## src/rtl/konwersja_pipe.sv

```systemverilog
// konwersja_pipe
// Two-stage pipelined number-format converter with a valid/ready handshake
// on both sides. One word per clock can pass through when the consumer is
// ready. Each word carries its own direction:
//   mode 0 : sign-magnitude (ZM) -> two's complement (U2)
//   mode 1 : two's complement (U2) -> sign-magnitude (ZM)
// Inputs that cannot be represented in the target format raise o_error:
//   - ZM negative zero
//   - U2 most-negative value
//
// Ports:
//   i_clk      clock, rising edge
//   i_rsn      asynchronous active-low reset
//   i_valid    input word valid
//   o_ready    converter can take a word this cycle
//   i_mode     direction, sampled together with i_arg_A
//   i_arg_A    input word (BITS)
//   o_valid    o_result / o_error valid
//   i_ready    downstream accepts the output
//   o_result   converted word (BITS)
//   o_error    conversion error flag for o_result
//   o_err_cnt  saturating count of error words handed downstream
//              (ERR_CNT_BITS, present only with KONWERSJA_ERR_CNT_EN)
//
// Optional build macro: KONWERSJA_ERR_CNT_EN adds the o_err_cnt port and
// its counter. Without it, the port and the counter do not exist.

module konwersja_pipe #(
  parameter int BITS         = 32,
  parameter int ERR_CNT_BITS = 16
) (
  input  logic                    i_clk,
  input  logic                    i_rsn,
  input  logic                    i_valid,
  output logic                    o_ready,
  input  logic                    i_mode,
  input  logic [BITS-1:0]         i_arg_A,
  output logic                    o_valid,
  input  logic                    i_ready,
  output logic [BITS-1:0]         o_result,
  output logic                    o_error
`ifdef KONWERSJA_ERR_CNT_EN
  ,
  output logic [ERR_CNT_BITS-1:0] o_err_cnt
`endif
);

  // Reject parameter values that make the conversion meaningless.
  if (BITS < 2) begin : g_badBits
    $error("konwersja_pipe: BITS must be at least 2");
  end
  if (ERR_CNT_BITS < 1) begin : g_badCnt
    $error("konwersja_pipe: ERR_CNT_BITS must be at least 1");
  end

  logic            s1Valid_q, s1Valid_d;
  logic            s1Mode_q,  s1Mode_d;
  logic [BITS-1:0] s1Data_q,  s1Data_d;
  logic            s2Valid_q, s2Valid_d;
  logic [BITS-1:0] s2Result_q, s2Result_d;
  logic            s2Error_q,  s2Error_d;

  logic            s2Advance;
  logic            inFire;
  logic            outFire;

  logic            signBit;
  logic [BITS-2:0] lowBits;
  logic            lowIsZero;
  logic [BITS-1:0] negMagnitude;
  logic [BITS-1:0] negWhole;
  logic [BITS-1:0] convResult;
  logic            convError;

  // S2 frees up when it is empty or its word leaves this cycle. S1 can then
  // always hand its word over, so a new input may enter on the same edge.
  // o_ready depends only on state and i_ready, never on i_valid.
  always_comb begin
    outFire   = s2Valid_q & i_ready;
    s2Advance = ~s2Valid_q | i_ready;
    o_ready   = ~s1Valid_q | s2Advance;
    inFire    = i_valid & o_ready;
  end

  // Format conversion on the S1 word. Both directions flag the same
  // pattern: sign bit set with all lower bits zero. ZM negative zero maps
  // to 0; U2 most-negative saturates to the largest ZM magnitude.
  always_comb begin
    signBit      = s1Data_q[BITS-1];
    lowBits      = s1Data_q[BITS-2:0];
    lowIsZero    = (lowBits == '0);
    negMagnitude = '0 - {1'b0, lowBits};
    negWhole     = '0 - s1Data_q;
    convResult   = s1Data_q;
    convError    = 1'b0;
    if (signBit) begin
      if (!s1Mode_q) begin
        if (lowIsZero) begin
          convResult = '0;
          convError  = 1'b1;
        end else begin
          convResult = negMagnitude;
        end
      end else begin
        if (lowIsZero) begin
          convResult = '1;
          convError  = 1'b1;
        end else begin
          convResult = {1'b1, negWhole[BITS-2:0]};
        end
      end
    end
  end

  // Next-state for both pipeline stages. S1 payload is only captured on an
  // actual input transfer; S2 payload only moves when S2 advances, which
  // keeps the outputs stable during a stall.
  always_comb begin
    s1Valid_d  = s1Valid_q;
    s1Mode_d   = s1Mode_q;
    s1Data_d   = s1Data_q;
    s2Valid_d  = s2Valid_q;
    s2Result_d = s2Result_q;
    s2Error_d  = s2Error_q;
    if (o_ready) begin
      s1Valid_d = i_valid;
    end
    if (inFire) begin
      s1Mode_d = i_mode;
      s1Data_d = i_arg_A;
    end
    if (s2Advance) begin
      s2Valid_d = s1Valid_q;
      if (s1Valid_q) begin
        s2Result_d = convResult;
        s2Error_d  = convError;
      end
    end
  end

  // Pipeline registers; reset discards every in-flight word.
  always_ff @(posedge i_clk or negedge i_rsn) begin
    if (!i_rsn) begin
      s1Valid_q  <= 1'b0;
      s1Mode_q   <= 1'b0;
      s1Data_q   <= '0;
      s2Valid_q  <= 1'b0;
      s2Result_q <= '0;
      s2Error_q  <= 1'b0;
    end else begin
      s1Valid_q  <= s1Valid_d;
      s1Mode_q   <= s1Mode_d;
      s1Data_q   <= s1Data_d;
      s2Valid_q  <= s2Valid_d;
      s2Result_q <= s2Result_d;
      s2Error_q  <= s2Error_d;
    end
  end

  assign o_valid  = s2Valid_q;
  assign o_result = s2Result_q;
  assign o_error  = s2Error_q;

`ifdef KONWERSJA_ERR_CNT_EN
  logic [ERR_CNT_BITS-1:0] errCnt_q, errCnt_d;

  // Counts error words as they are handed downstream; sticks at all-ones.
  always_comb begin
    errCnt_d = errCnt_q;
    if (outFire && s2Error_q && (errCnt_q != '1)) begin
      errCnt_d = errCnt_q + 1'b1;
    end
  end

  always_ff @(posedge i_clk or negedge i_rsn) begin
    if (!i_rsn) begin
      errCnt_q <= '0;
    end else begin
      errCnt_q <= errCnt_d;
    end
  end

  assign o_err_cnt = errCnt_q;
`else
  logic unusedOutFire;
  assign unusedOutFire = outFire;
`endif

endmodule
```

## config.mk

```make
export PLATFORM = ihp-sg13g2
export DESIGN_NAME = konwersja_pipe
export DESIGN_NICKNAME = d
export VERILOG_FILES = /design/src/rtl/konwersja_pipe.sv
export SDC_FILE = /design/constraint.sdc
export NUM_CORES = 1
export LEC_CHECK = 0
export ABC_CLOCK_PERIOD_IN_PS = 1600
export BUFFER_PORTS_ARGS = -buffer_cell sg13g2_buf_2
export CAP_MARGIN = 15
export CORE_ASPECT_RATIO = 0.6
export CORE_MARGIN = 22
export CORE_UTILIZATION = 25
export DETAILED_ROUTE_END_ITERATION = 12
export HOLD_SLACK_MARGIN = 0.1
export RECOVER_POWER = 25
export SLEW_MARGIN = 20
export SYNTH_ARGS = -nofsm -noshare
export SYNTH_HDL_FRONTEND = slang
export SYNTH_SLANG_ARGS = --single-unit
```

## constraint.sdc

```tcl
create_clock -name i_clk -period 1.6 [get_ports i_clk]
set_input_delay 0.16 -clock i_clk [delete_from_list [all_inputs] [get_ports i_clk]]
set_output_delay 0.16 -clock i_clk [all_outputs]
set_load 0.05 [all_outputs]
```

# --- Word-level counts from Yosys, hierarchy flattened ---
# Index checks and enable logic that the tools add are counted.
totals:
  ff_bits: 68
  inputBits: 37
  output_inout_bits: 35
  word_cells: 21
classes:
  addsub: 2
  mux: 6
  bitwise: 5
  n_reduce_logical: 2
op_table:
  columns: ["cell", "n"]
  rows:
  - ["$mux W32", 3]
  - ["$sub A1 B31 Y32 const A", 1]
  - ["$logic_not A31 Y1", 1]
  - ["$mux W31", 1]
  - ["$sub A1 B31 Y31 const A", 1]
  - ["$mux W1", 2]
  - ["$not A1 Y1", 2]
  - ["$or A1 B1 Y1", 2]
  - ["$reduce_and A2 Y1", 1]
  - ["$and A1 B1 Y1", 1]

# --- Logic depth before layout (Yosys ltp) ---
# Gate-level depths: netlist (run 1).
depth:
  word_depth: 4
  ltp_mapped: 8
  depth_no_buf: 6

# --- Least setup slack after synthesis (run 1) ---
# Ideal clock, no wire load.
synth_path:
  kind: "reg2reg"
  startpoint: "reg s2Valid_q, in the netlist o_valid"
  endpoint: "reg s1Data_q[31]"
  setup_ns: 0.122
  arrival_time_ns: 1.500
  required_ns: 1.478
  setup_slack_ns: -0.022
  stages_incl_launch_ff: 5
  n_path_buf: 1
  synth_period_minus_slack_ns: 1.622
  path_cell_list: "dfrbpq_1 -> nand3b_1 -> nand2_1 -> buf_1 -> mux2_1"
synth_between:
  elab_chain_cells: 4
synth_rtl:
  columns: ["element", "line", "text"]
  rows:
  - ["start, declared", "59", "logic s2Valid_q, s2Valid_d;"]
  - ["start signal, assigned", "154", "s2Valid_q <= s2Valid_d;"]
  - ["$not A1 Y1", "80", "s2Advance = ~s2Valid_q | i_ready;"]
  - ["$or A1 B1 Y1", "80", null]
  - ["$or A1 B1 Y1", "81", "o_ready = ~s1Valid_q | s2Advance;"]
  - ["net o_ready", "35", "output logic o_ready,"]
  - ["$and A1 B1 Y1", "82", "inFire = i_valid & o_ready;"]
  - ["end signal, assigned", "153", "s1Data_q <= s1Data_d;"]
  - ["end, declared", "58", "logic [BITS-1:0] s1Data_q, s1Data_d;"]
# The timed path passes the listed nets, and every way through them passes these cells.
# A chain may end at the register's enable or synchronous reset.

# --- Worst setup path after layout (run 1) ---
layout_path:
  startpoint: "reg s1Data_q[15]"
  endpoint: "reg s2Result_q[26], in the netlist o_result[26]"
layout_between:
  elab_chain_cells: 4
  elab_cells_between_ends: 7
  cone_classes: "add/sub (2); mux (4); reduce/logical (1)"
layout_rtl:
  columns: ["element", "line", "text"]
  rows:
  - ["$sub A1 B31 Y32 (tied with other cells)", "92", "negMagnitude = '0 - {1'b0, lowBits};"]
  - ["$mux W32 or $mux W31 (tied branches)", "98, 105", null]
  - ["$mux W32 (*)", "97", "if (!s1Mode_q) begin"]
  - ["$mux W32 (*)", "96", "if (signBit) begin"]
  - ["end signal, assigned", "155", "s2Result_q <= s2Result_d;"]
  - ["end, declared", "60", "logic [BITS-1:0] s2Result_q, s2Result_d;"]
# Mark *: on every way between the ends. The rest lies on a longest branch, timed or not.

==> flow_summary_export.csv, run 1 <==
group,metric,value,unit
run_status,status,"finished with violations",
run_status,violations,"fanout limit",
worst_setup_path,rrSetupSlack,80,ps
sta,drv_fanout,1,
logic_synthesis,synth_comb_area_leader,"simple AND/OR/NAND/NOR gates",
grt,top_usage_layer,"Metal2",
logic_synthesis,synth_compound_area_share,9.79,%
cells_and_area,nNetsFinal,481,
cells_and_area,insertedDiodeCount,0,
power,ir_drop,14.9,mV
logic_synthesis,synth_mux_area_share,10.7,%
place,hpwl,10100,microns
floorplan,row_count,31,
worst_setup_path,rr_worst_depth,7,
logic_synthesis,synthesis.area,5920,sq um
power,static-leakage-power,1020,nW
sta,slew_headroom,89.7,%
grt,antenna_found_initial,0,
sta,timing_hold_violations_final,0,
logic_synthesis,yosysSeqAreaShare,56.3,%
floorplan,io_pins,72,
drt,routedLengthmetal2,6730,microns
clock_tree,clk_latency,300,ps
floorplan,die_area,39600,sq um
logic_synthesis,yosysTopAreaCell,"dfrbpq_1",
worst_setup_path,cp_max_fo,7,
drt,ant_nets,0,
clock_tree,clockBufferDepth,2,
logic_synthesis,yosysUniqueCellTypes,34,
power,p_per_area,770,nW/um^2
cells_and_area,final_cell_mix,"68 x dfrbpq_1, 60 x buf_1, 47 x buf_2",
clock_tree,cts_buffers,17,
clock_tree,cts_htree_levels,4,
clock_tree,cts.clk_slew.worst_paths,30,ps
grt,grt_overflow,0,
sta,worst_clock_skew,6.32,ps
sta,fmax,0.658,GHz
cells_and_area,drive_gt1_share,16.7,%
worst_hold_path,hold_path_class,"input pin to flop",
clock_tree,cts_root_buf,"buf_8",
worst_setup_path,worst_setup_path_start_kind,"flop",
worst_setup_path,cp_slowest_cell,"or4_1",
logic_synthesis,synth_area_leaders,"dfrbpq_1 56%, mux2_1 11%, xor2_1 5.4%",
worst_setup_path,cp_num_cells,7,
grt,use_metal2,10.4,%
grt,first_global_vias,2897,
cells_and_area,multi_input_area,2260,sq um
logic_synthesis,syn_area_per_cell,20.0,sq um
cells_and_area,layout_commonest_cell,"dfrbpq_1",
grt,grt_first_pass_wirelength,19400,microns
floorplan,fp.dieW,243,microns
sta,fin_crit,1520,ps
floorplan,initial_core_util,25.5,%
worst_setup_path,critPathCaptureType,"flop",
worst_setup_path,cp.buffers_inverters,1,
worst_setup_path,critPathTopFamily,"simple AND/OR/NAND/NOR gates",
grt,grt_usage,4.47,%
cells_and_area,final_util,34.5,%
logic_synthesis,synthXorXnorAreaFrac,6.13,%
clock_tree,cts_sinks,68,
logic_synthesis,syn_inst,296,
place,io_buffers,71,
worst_setup_path,cp-endpoint,"o_result[26]",
worst_setup_path,path_class,"flop to flop",
sta,finalSetupViolations,0,
cells_and_area,instances_no_fill,454,
logic_synthesis,synth_nets,333,
drt,vias,2534,
grt,grt_max_degree,17,
cells_and_area,area_delta_synth_final,35.5,%
floorplan,tapCellCount,0,
drt,wire_per_inst,28.0,microns
logic_synthesis,synth_simple_gate_area_share,11.4,%
drt,wl,12700,microns
drt,via_per_inst,5.58,
worst_setup_path,slowest_delay,240,ps
worst_setup_path,r2r-end,"o_result[26]",
logic_synthesis,netlist.area_leader.share,56.3,%
run,maxCapViolCount,0,
sta,drv_slew,0,
clock_tree,cts_tree,"done",
grt,grt_use_metal3,7.79,%
cells_and_area,seq_area,3330,sq um
cells_and_area,nFillCells,1453,
drt,dr_wl_metal4,32,microns
place,placed_cells,389,
grt,grt.metal4_usage,0,%
worst_setup_path,path_cells,"or4_1 > nor4_2 > nand2_2 > nor4_2 > nor2_2 > buf_1 > a22oi_1",
drt,dr_wl_metal3,5940,microns
drt,dr.pass1.iters,4,
logic_synthesis,synth_seq_cells,68,
floorplan,core-area,23200,sq um
place,place.gp.congestion,0.504,
sta,fin_setup_tns,0,ps
power,p_total,6.18,mW
worst_setup_path,critPathMostFrequentCell,"nor4_2",
sta,finalCritPeriodShare,95.0,%
drt,drc_errors,0,
floorplan,die_h,163,microns
sta,worstMarginPinSlew,258,ps
worst_setup_path,cp_data_arrival_time,1680,ps
worst_setup_path,required,1760,ps
worst_setup_path,worstReg2RegStart,"s1Data_q[15]",
drt,drt-initial-drc-count,85,
worst_setup_path,crit_start,"s1Data_q[15]",
logic_synthesis,yosysWarnings,1,
[worst min-delay path by stage]
stage	from	cells past startpoint	endpoint	slack [ps]
final	i_ready	3	s1Valid_q	120
after global routing	i_ready	3	o_valid	130
after CTS	i_ready	3	o_valid	110
after detailed placement	o_result[31]	2	o_result[31]	290
after global placement	o_result[31]	2	o_result[31]	270
after floorplan	i_rsn	0	o_error	260
[per-layer routing]
layer / vias to the layer above / share of wire [%]
Metal1: 1385 / -
Metal2: 1140 / 53
Metal3: 9 / 47
Metal4: 0 / 0.25
Metal5: - / 0
[flip-flops by register name, summed over array words and instances (netlist names)]
signal / count
o_error: 1
s1Valid_q: 1
s1Mode_q: 1
o_valid: 1
s1Data_q: 32
o_result: 32
[Yosys cell counts]
cell type	count
dfrbpq_1	68
mux2_1	35
inv_1	30
a22oi_1	25
o21ai_1	23
xor2_1	22
nand2_1	14
nor3_1	10
buf_1	9
nor2_1	7
buf_8	4
nand2b_1	4
or2_1	4
or4_1	4
a21o_1	3
and2_1	3
and3_1	3
nand3_1	3
xnor2_1	3
a21oi_1	2
a221oi_1	2
nand2_2	2
nand3b_1	2
nand4_1	2
nor4_2	2
or2_2	2
a21oi_2	1
dlygate4sd2_1	1
nand2b_2	1
nor2_2	1
nor2b_1	1
nor3_2	1
nor4_1	1
or3_1	1
[report_power, final]
group          switching [mW]  total, mW  internal [mW]
combinational           0.752       1.17          0.420
clock                   0.618       2.13           1.52
sequential              0.163       2.87           2.71
total                    1.53       6.18           4.64
[worst register-to-register path: stages (launching register included)]
cell      delay (ps)
dfrbpq_1         210
or4_1            240
nor4_2           240
nand2_2          120
nor4_2           190
nor2_2           140
buf_1            150
a22oi_1          100
[timing repair]
action | in CTS | in global routing
setup endpoints to repair | 0 | 9
endpoints found under the hold margin | 36 | 0
hold buffers | 35 | 0
setup buffers | 0 | 1
gates resized for setup | 0 | 1
[per-stage QoR]
step / hold WS [ps] / instance area [sq um] / worst slack (ps)
finish: 119 / 8020 / 80.0
global route: 126 / 8020 / -7.31
CTS: 108 / 8060 / 77.2
detailed placement: 289 / 6680 / 88.8
global placement: 275 / 6680 / 162
floorplan: 257 / 5930 / 68.0
[layout make-up]
| cell class | count | area share, % |
|---|---|---|
| clock inverter | 12 | 0.814 |
| inverter | 30 | 2.04 |
| clock buffer | 17 | 9.34 |
| timing repair buffer | 143 | 18.2 |
| multi-input combinational | 184 | 28.1 |
| sequential | 68 | 41.5 |
[kinds of logic after synthesis]
family,after synthesis
multiplexers,35
XOR/XNOR,25
AO/OA/AOI/OAI,56
AND/OR/NAND/NOR,68
buffers and inverters,44
flip-flops,68
Note: power is estimated with default switching activity, not from simulation.
==> inputs of run 2 (changes only) <==
- ABC_CLOCK_PERIOD_IN_PS: 1600 -> 1760
- clock period: 1.6 -> 1.76 ns (I/O delays scaled with it)
==> flow_summary_export.csv, run 2 (synthesis gave the netlist of run 1 again) <==
group,metric,value,unit
drt,via_per_inst,5.78,
clock_tree,cts_buffers,17,
worst_setup_path,path_class,"flop to flop",
worst_setup_path,critPathCaptureType,"flop",
grt,grt_max_degree,17,
power,p_per_area,706,nW/um^2
drt,routedLengthmetal2,6740,microns
clock_tree,cts.clk_slew.worst_paths,30,ps
sta,fmax,0.621,GHz
drt,dr_wl_metal3,6090,microns
grt,first_global_vias,2724,
grt,antenna_found_initial,0,
sta,finalSetupViolations,0,
sta,drv_slew,0,
worst_setup_path,rrSetupSlack,150,ps
floorplan,row_count,31,
clock_tree,cts_root_buf,"buf_8",
place,place.gp.congestion,0.494,
worst_setup_path,crit_start,"s1Data_q[1]",
place,hpwl,10300,microns
floorplan,die_h,163,microns
cells_and_area,final_cell_mix,"71 x buf_2, 68 x dfrbpq_1, 42 x inv_1",
sta,fin_crit,1610,ps
cells_and_area,area_delta_synth_final,35.1,%
power,ir_drop,8.72,mV
cells_and_area,nNetsFinal,476,
clock_tree,clockBufferDepth,2,
clock_tree,cts_htree_levels,4,
floorplan,tapCellCount,0,
worst_hold_path,hold_path_class,"input pin to flop",
floorplan,io_pins,72,
drt,drc_errors,0,
worst_setup_path,required,1910,ps
cells_and_area,layout_commonest_cell,"buf_2",
worst_setup_path,cp_max_fo,7,
cells_and_area,insertedDiodeCount,0,
clock_tree,cts_tree,"done",
clock_tree,cts_sinks,68,
floorplan,core-area,23200,sq um
drt,dr_wl_metal4,218,microns
floorplan,fp.dieW,243,microns
worst_setup_path,cp_data_arrival_time,1760,ps
worst_hold_path,min-delay-start,"i_ready",
drt,dr.pass1.iters,4,
drt,wl,13000,microns
worst_setup_path,r2r-end,"o_result[21]",
cells_and_area,drive_gt1_share,21.8,%
grt,grt_overflow,0,
sta,worst_clock_skew,6.75,ps
grt,grt_first_pass_wirelength,19300,microns
run_status,status,"finished with violations",
drt,wire_per_inst,29.0,microns
worst_setup_path,worst_setup_path_start_kind,"flop",
cells_and_area,nFillCells,1472,
clock_tree,postCtsSetupRepairBufs,0,
floorplan,initial_core_util,25.5,%
power,static-leakage-power,1010,nW
drt,drt-initial-drc-count,125,
run_status,violations,"fanout limit",
place,io_buffers,71,
clock_tree,clk_latency,290,ps
worst_setup_path,rr_worst_depth,7,
drt,ant_nets,0,
sta,timing_hold_violations_final,0,
sta,slew_headroom,89.8,%
sta,rsz0062_at_grt,"no",
run,maxCapViolCount,0,
sta,worstMarginPinSlew,256,ps
sta,holdWs,124,ps
sta,fin_setup_tns,0,ps
floorplan,die_area,39600,sq um
sta,drv_fanout,1,
drt,vias,2593,
worst_setup_path,worstReg2RegStart,"s1Data_q[1]",
sta,finalCritPeriodShare,91.5,%
grt,grt_usage,4.50,%
worst_setup_path,cp-endpoint,"o_result[21]",
-- run 2: through the flow --
stage | std cells | setup slack, ps | utilization, % | cell area (sq um) | total power [mW]
detailed placement | 386 | 138 | 28.6 | 6630 | 3.70
floorplan | 296 | 138 | - | 5920 | 3.33
global placement | 386 | 261 | 28.6 | 6630 | 3.69
CTS | 448 | 135 | 34.4 | 7990 | 5.70
finish | 449 | 149 | 34.4 | 8000 | 5.65
global route | 449 | 45.0 | 34.4 | 8000 | 5.86
-- run 2: repair_timing --
item / CTS / global route
hold buffers: 33 / 1
hold endpoints to repair: 33 / 1
resized for setup: 0 / 0
-- run 2: layout make-up --
cell class              count  area (sq um)  area share (%)
clock inverters            12          65.3           0.816
repair buffers            138          1440            18.0
inverters                  30           163            2.04
flip-flops and latches     68          3330            41.6
clock buffers              17           749            9.37
multi-input cells         184          2250            28.2
-- run 2: worst min-delay path by stage --
stage / slack (ps) / depth (start not counted) / end
2_1_floorplan: 270 / 0 / o_error
6_report: 120 / 3 / o_valid
5_1_grt: 130 / 3 / o_valid
3_3_place_gp: 290 / 2 / o_result[31]
4_1_cts: 100 / 2 / s1Data_q[15]
3_5_place_dp: 290 / 2 / o_result[10]
-- run 2: report_power, final --
| group | switching [mW] | total (mW) | internal (mW) |
|---|---|---|---|
| Sequential | 0.159 | 2.62 | 2.46 |
| Clock | 0.560 | 1.94 | 1.38 |
| Combinational | 0.681 | 1.09 | 0.410 |
-- run 2: worst max-delay path, cell delays in order, from the launching register on --
cell	delay (ps)
dfrbpq_1	220
or4_1	300
nor3_2	200
nand2_2	150
nor4_2	200
nor2_2	130
buf_1	160
a22oi_1	110
-- run 2: per-layer routing --
metal | GRT usage [%] | part of all wire (%)
Metal3 | 7.83 | 47
Metal5 | 0 | 0
Metal4 | 0 | 1.7
Metal2 | 10.5 | 52
==> inputs of run 3 (changes only) <==
- BUFFER_PORTS_ARGS: -buffer_cell sg13g2_buf_2 -> -buffer_cell sg13g2_buf_4
- CAP_MARGIN: 15 -> not set
==> flow_summary_export.csv, run 3 (synthesis gave the netlist of run 1 again) <==
group,metric,value,unit
worst_setup_path,worst_setup_path_start_kind,"flop",
floorplan,tapCellCount,0,
drt,vias,2526,
cells_and_area,final_cell_mix,"68 x dfrbpq_1, 66 x buf_4, 42 x inv_1",
cells_and_area,drive_gt1_share,20.8,%
sta,slew_headroom,88.1,%
drt,drc_errors,0,
cells_and_area,final_util,35.9,%
power,static-leakage-power,1010,nW
grt,grt_max_degree,17,
run_status,violations,"fanout limit",
drt,dr.pass1.iters,4,
worst_setup_path,cp_data_arrival_time,1750,ps
sta,drv_slew,0,
clock_tree,cts_resized,0,
clock_tree,cts_sinks,68,
run_status,status,"finished with violations",
grt,first_global_vias,2877,
place,placed_cells,383,
worst_setup_path,r2r-end,"o_result[6]",
cells_and_area,insertedDiodeCount,0,
drt,ant_nets,0,
drt,dr_wl_metal4,74,microns
power,p_total,5.76,mW
sta,worst_slack,168,ps
sta,worstMarginPinSlew,298,ps
cells_and_area,instances_no_fill,447,
floorplan,row_count,31,
clock_tree,cts_root_buf,"buf_8",
place,hpwl,10300,microns
sta,holdWs,132,ps
sta,drv_fanout,1,
sta,fmax,0.628,GHz
worst_setup_path,required,1920,ps
sta,fin_crit,1590,ps
place,place.gp.congestion,0.499,
worst_hold_path,holdPathStages,3,
clock_tree,cts_hold_buffers,35,
clock_tree,cts.clk_slew.worst_paths,30,ps
grt,antenna_found_initial,0,
place,pre_cts_slack,144,ps
worst_setup_path,cp_max_fo,8,
drt,via_per_inst,5.65,
cells_and_area,nNetsFinal,474,
worst_setup_path,rr_worst_depth,7,
clock_tree,clk_latency,300,ps
clock_tree,cts_htree_levels,4,
worst_setup_path,critPathCaptureType,"flop",
power,ir_drop,12.0,mV
clock_tree,cts_tree,"done",
cells_and_area,nFillCells,1424,
drt,routedLengthmetal2,6840,microns
floorplan,die_area,39600,sq um
worst_hold_path,min-delay-start,"i_ready",
place,placed_area,7000,sq um
place,io_buffers,71,
worst_setup_path,worstReg2RegStart,"s1Data_q[0]",
clock_tree,clockBufferDepth,2,
clock_tree,postCtsSetupRepairBufs,0,
cells_and_area,layout_commonest_cell,"dfrbpq_1",
sta,timing_hold_violations_final,0,
worst_hold_path,hold_path_class,"input pin to flop",
grt,grt_usage,4.55,%
floorplan,core-area,23200,sq um
floorplan,die_h,163,microns
power,p_per_area,690,nW/um^2
grt,grt_first_pass_wirelength,19800,microns
worst_hold_path,holdPathEnd,"s1Valid_q",
cells_and_area,design_area,8340,sq um
floorplan,initial_core_util,25.5,%
worst_setup_path,rrSetupSlack,170,ps
run,maxCapViolCount,0,
drt,wire_per_inst,28.9,microns
worst_setup_path,path_class,"flop to flop",
clock_tree,cts_buffers,17,
sta,rsz0062_at_grt,"no",
floorplan,fp.dieW,243,microns
sta,fin_setup_tns,0,ps
drt,wl,12900,microns
drt,dr_wl_metal3,6020,microns
sta,finalSetupViolations,0,
sta,worst_clock_skew,7.52,ps
cells_and_area,area_delta_synth_final,40.9,%
sta,finalCritPeriodShare,90.4,%
drt,drt-initial-drc-count,112,
grt,grt_overflow,0,
floorplan,io_pins,72,
[run 3: changes by cell type in the layout (fill, tap and decap cells not counted)]
cell	change
nand2b_2	-1
dlygate4sd3_1	+1
buf_4	+66
buf_2	-70
nand2b_1	+1
buf_1	+1
[run 3: power by group]
| group | switching, mW | total, mW | internal (mW) |
|---|---|---|---|
| Clock | 0.566 | 1.95 | 1.38 |
| Combinational | 0.678 | 1.18 | 0.499 |
| Sequential | 0.171 | 2.63 | 2.46 |
[run 3: how the worst max path moves through the flow]
stage                      from      endpoint  slack [ps]  depth (start not counted)
detailed placement  s1Data_q[0]  o_result[22]         140                          7
floorplan               o_valid  s1Data_q[31]         140                          4
global route        s1Data_q[0]   o_result[4]           5                          7
CTS                 s1Data_q[0]  o_result[23]         140                          7
finish              s1Data_q[0]   o_result[6]         170                          7
global placement    s1Data_q[1]  o_result[26]         250                          7
[run 3: per-layer routing]
| metal | global-route usage [%] | up-vias | part of all wire (%) |
|---|---|---|---|
| Metal3 | 7.82 | 16 | 47 |
| Metal2 | 10.7 | 1136 | 53 |
| Metal4 | 0 | 0 | 0.57 |
| Metal1 | - | 1374 | - |
| Metal5 | 0 | - | 0 |
[run 3: cell type report]
type / instances / area, sq um / area share [%]
Sequential cell: 68 / 3330 / 39.9
Multi-Input combinational cell: 184 / 2250 / 26.9
Timing Repair Buffer: 136 / 1790 / 21.4
Clock buffer: 17 / 749 / 8.98
Inverter: 30 / 163 / 1.96
Clock inverter: 12 / 65.3 / 0.783
[run 3: critical path: stages, from the launching register on]
cell      delay, ps
dfrbpq_1        220
or4_1           300
nor3_2          200
nand2_2         150
nor4_2          200
nor2_2          120
buf_1           150
a22oi_1         110
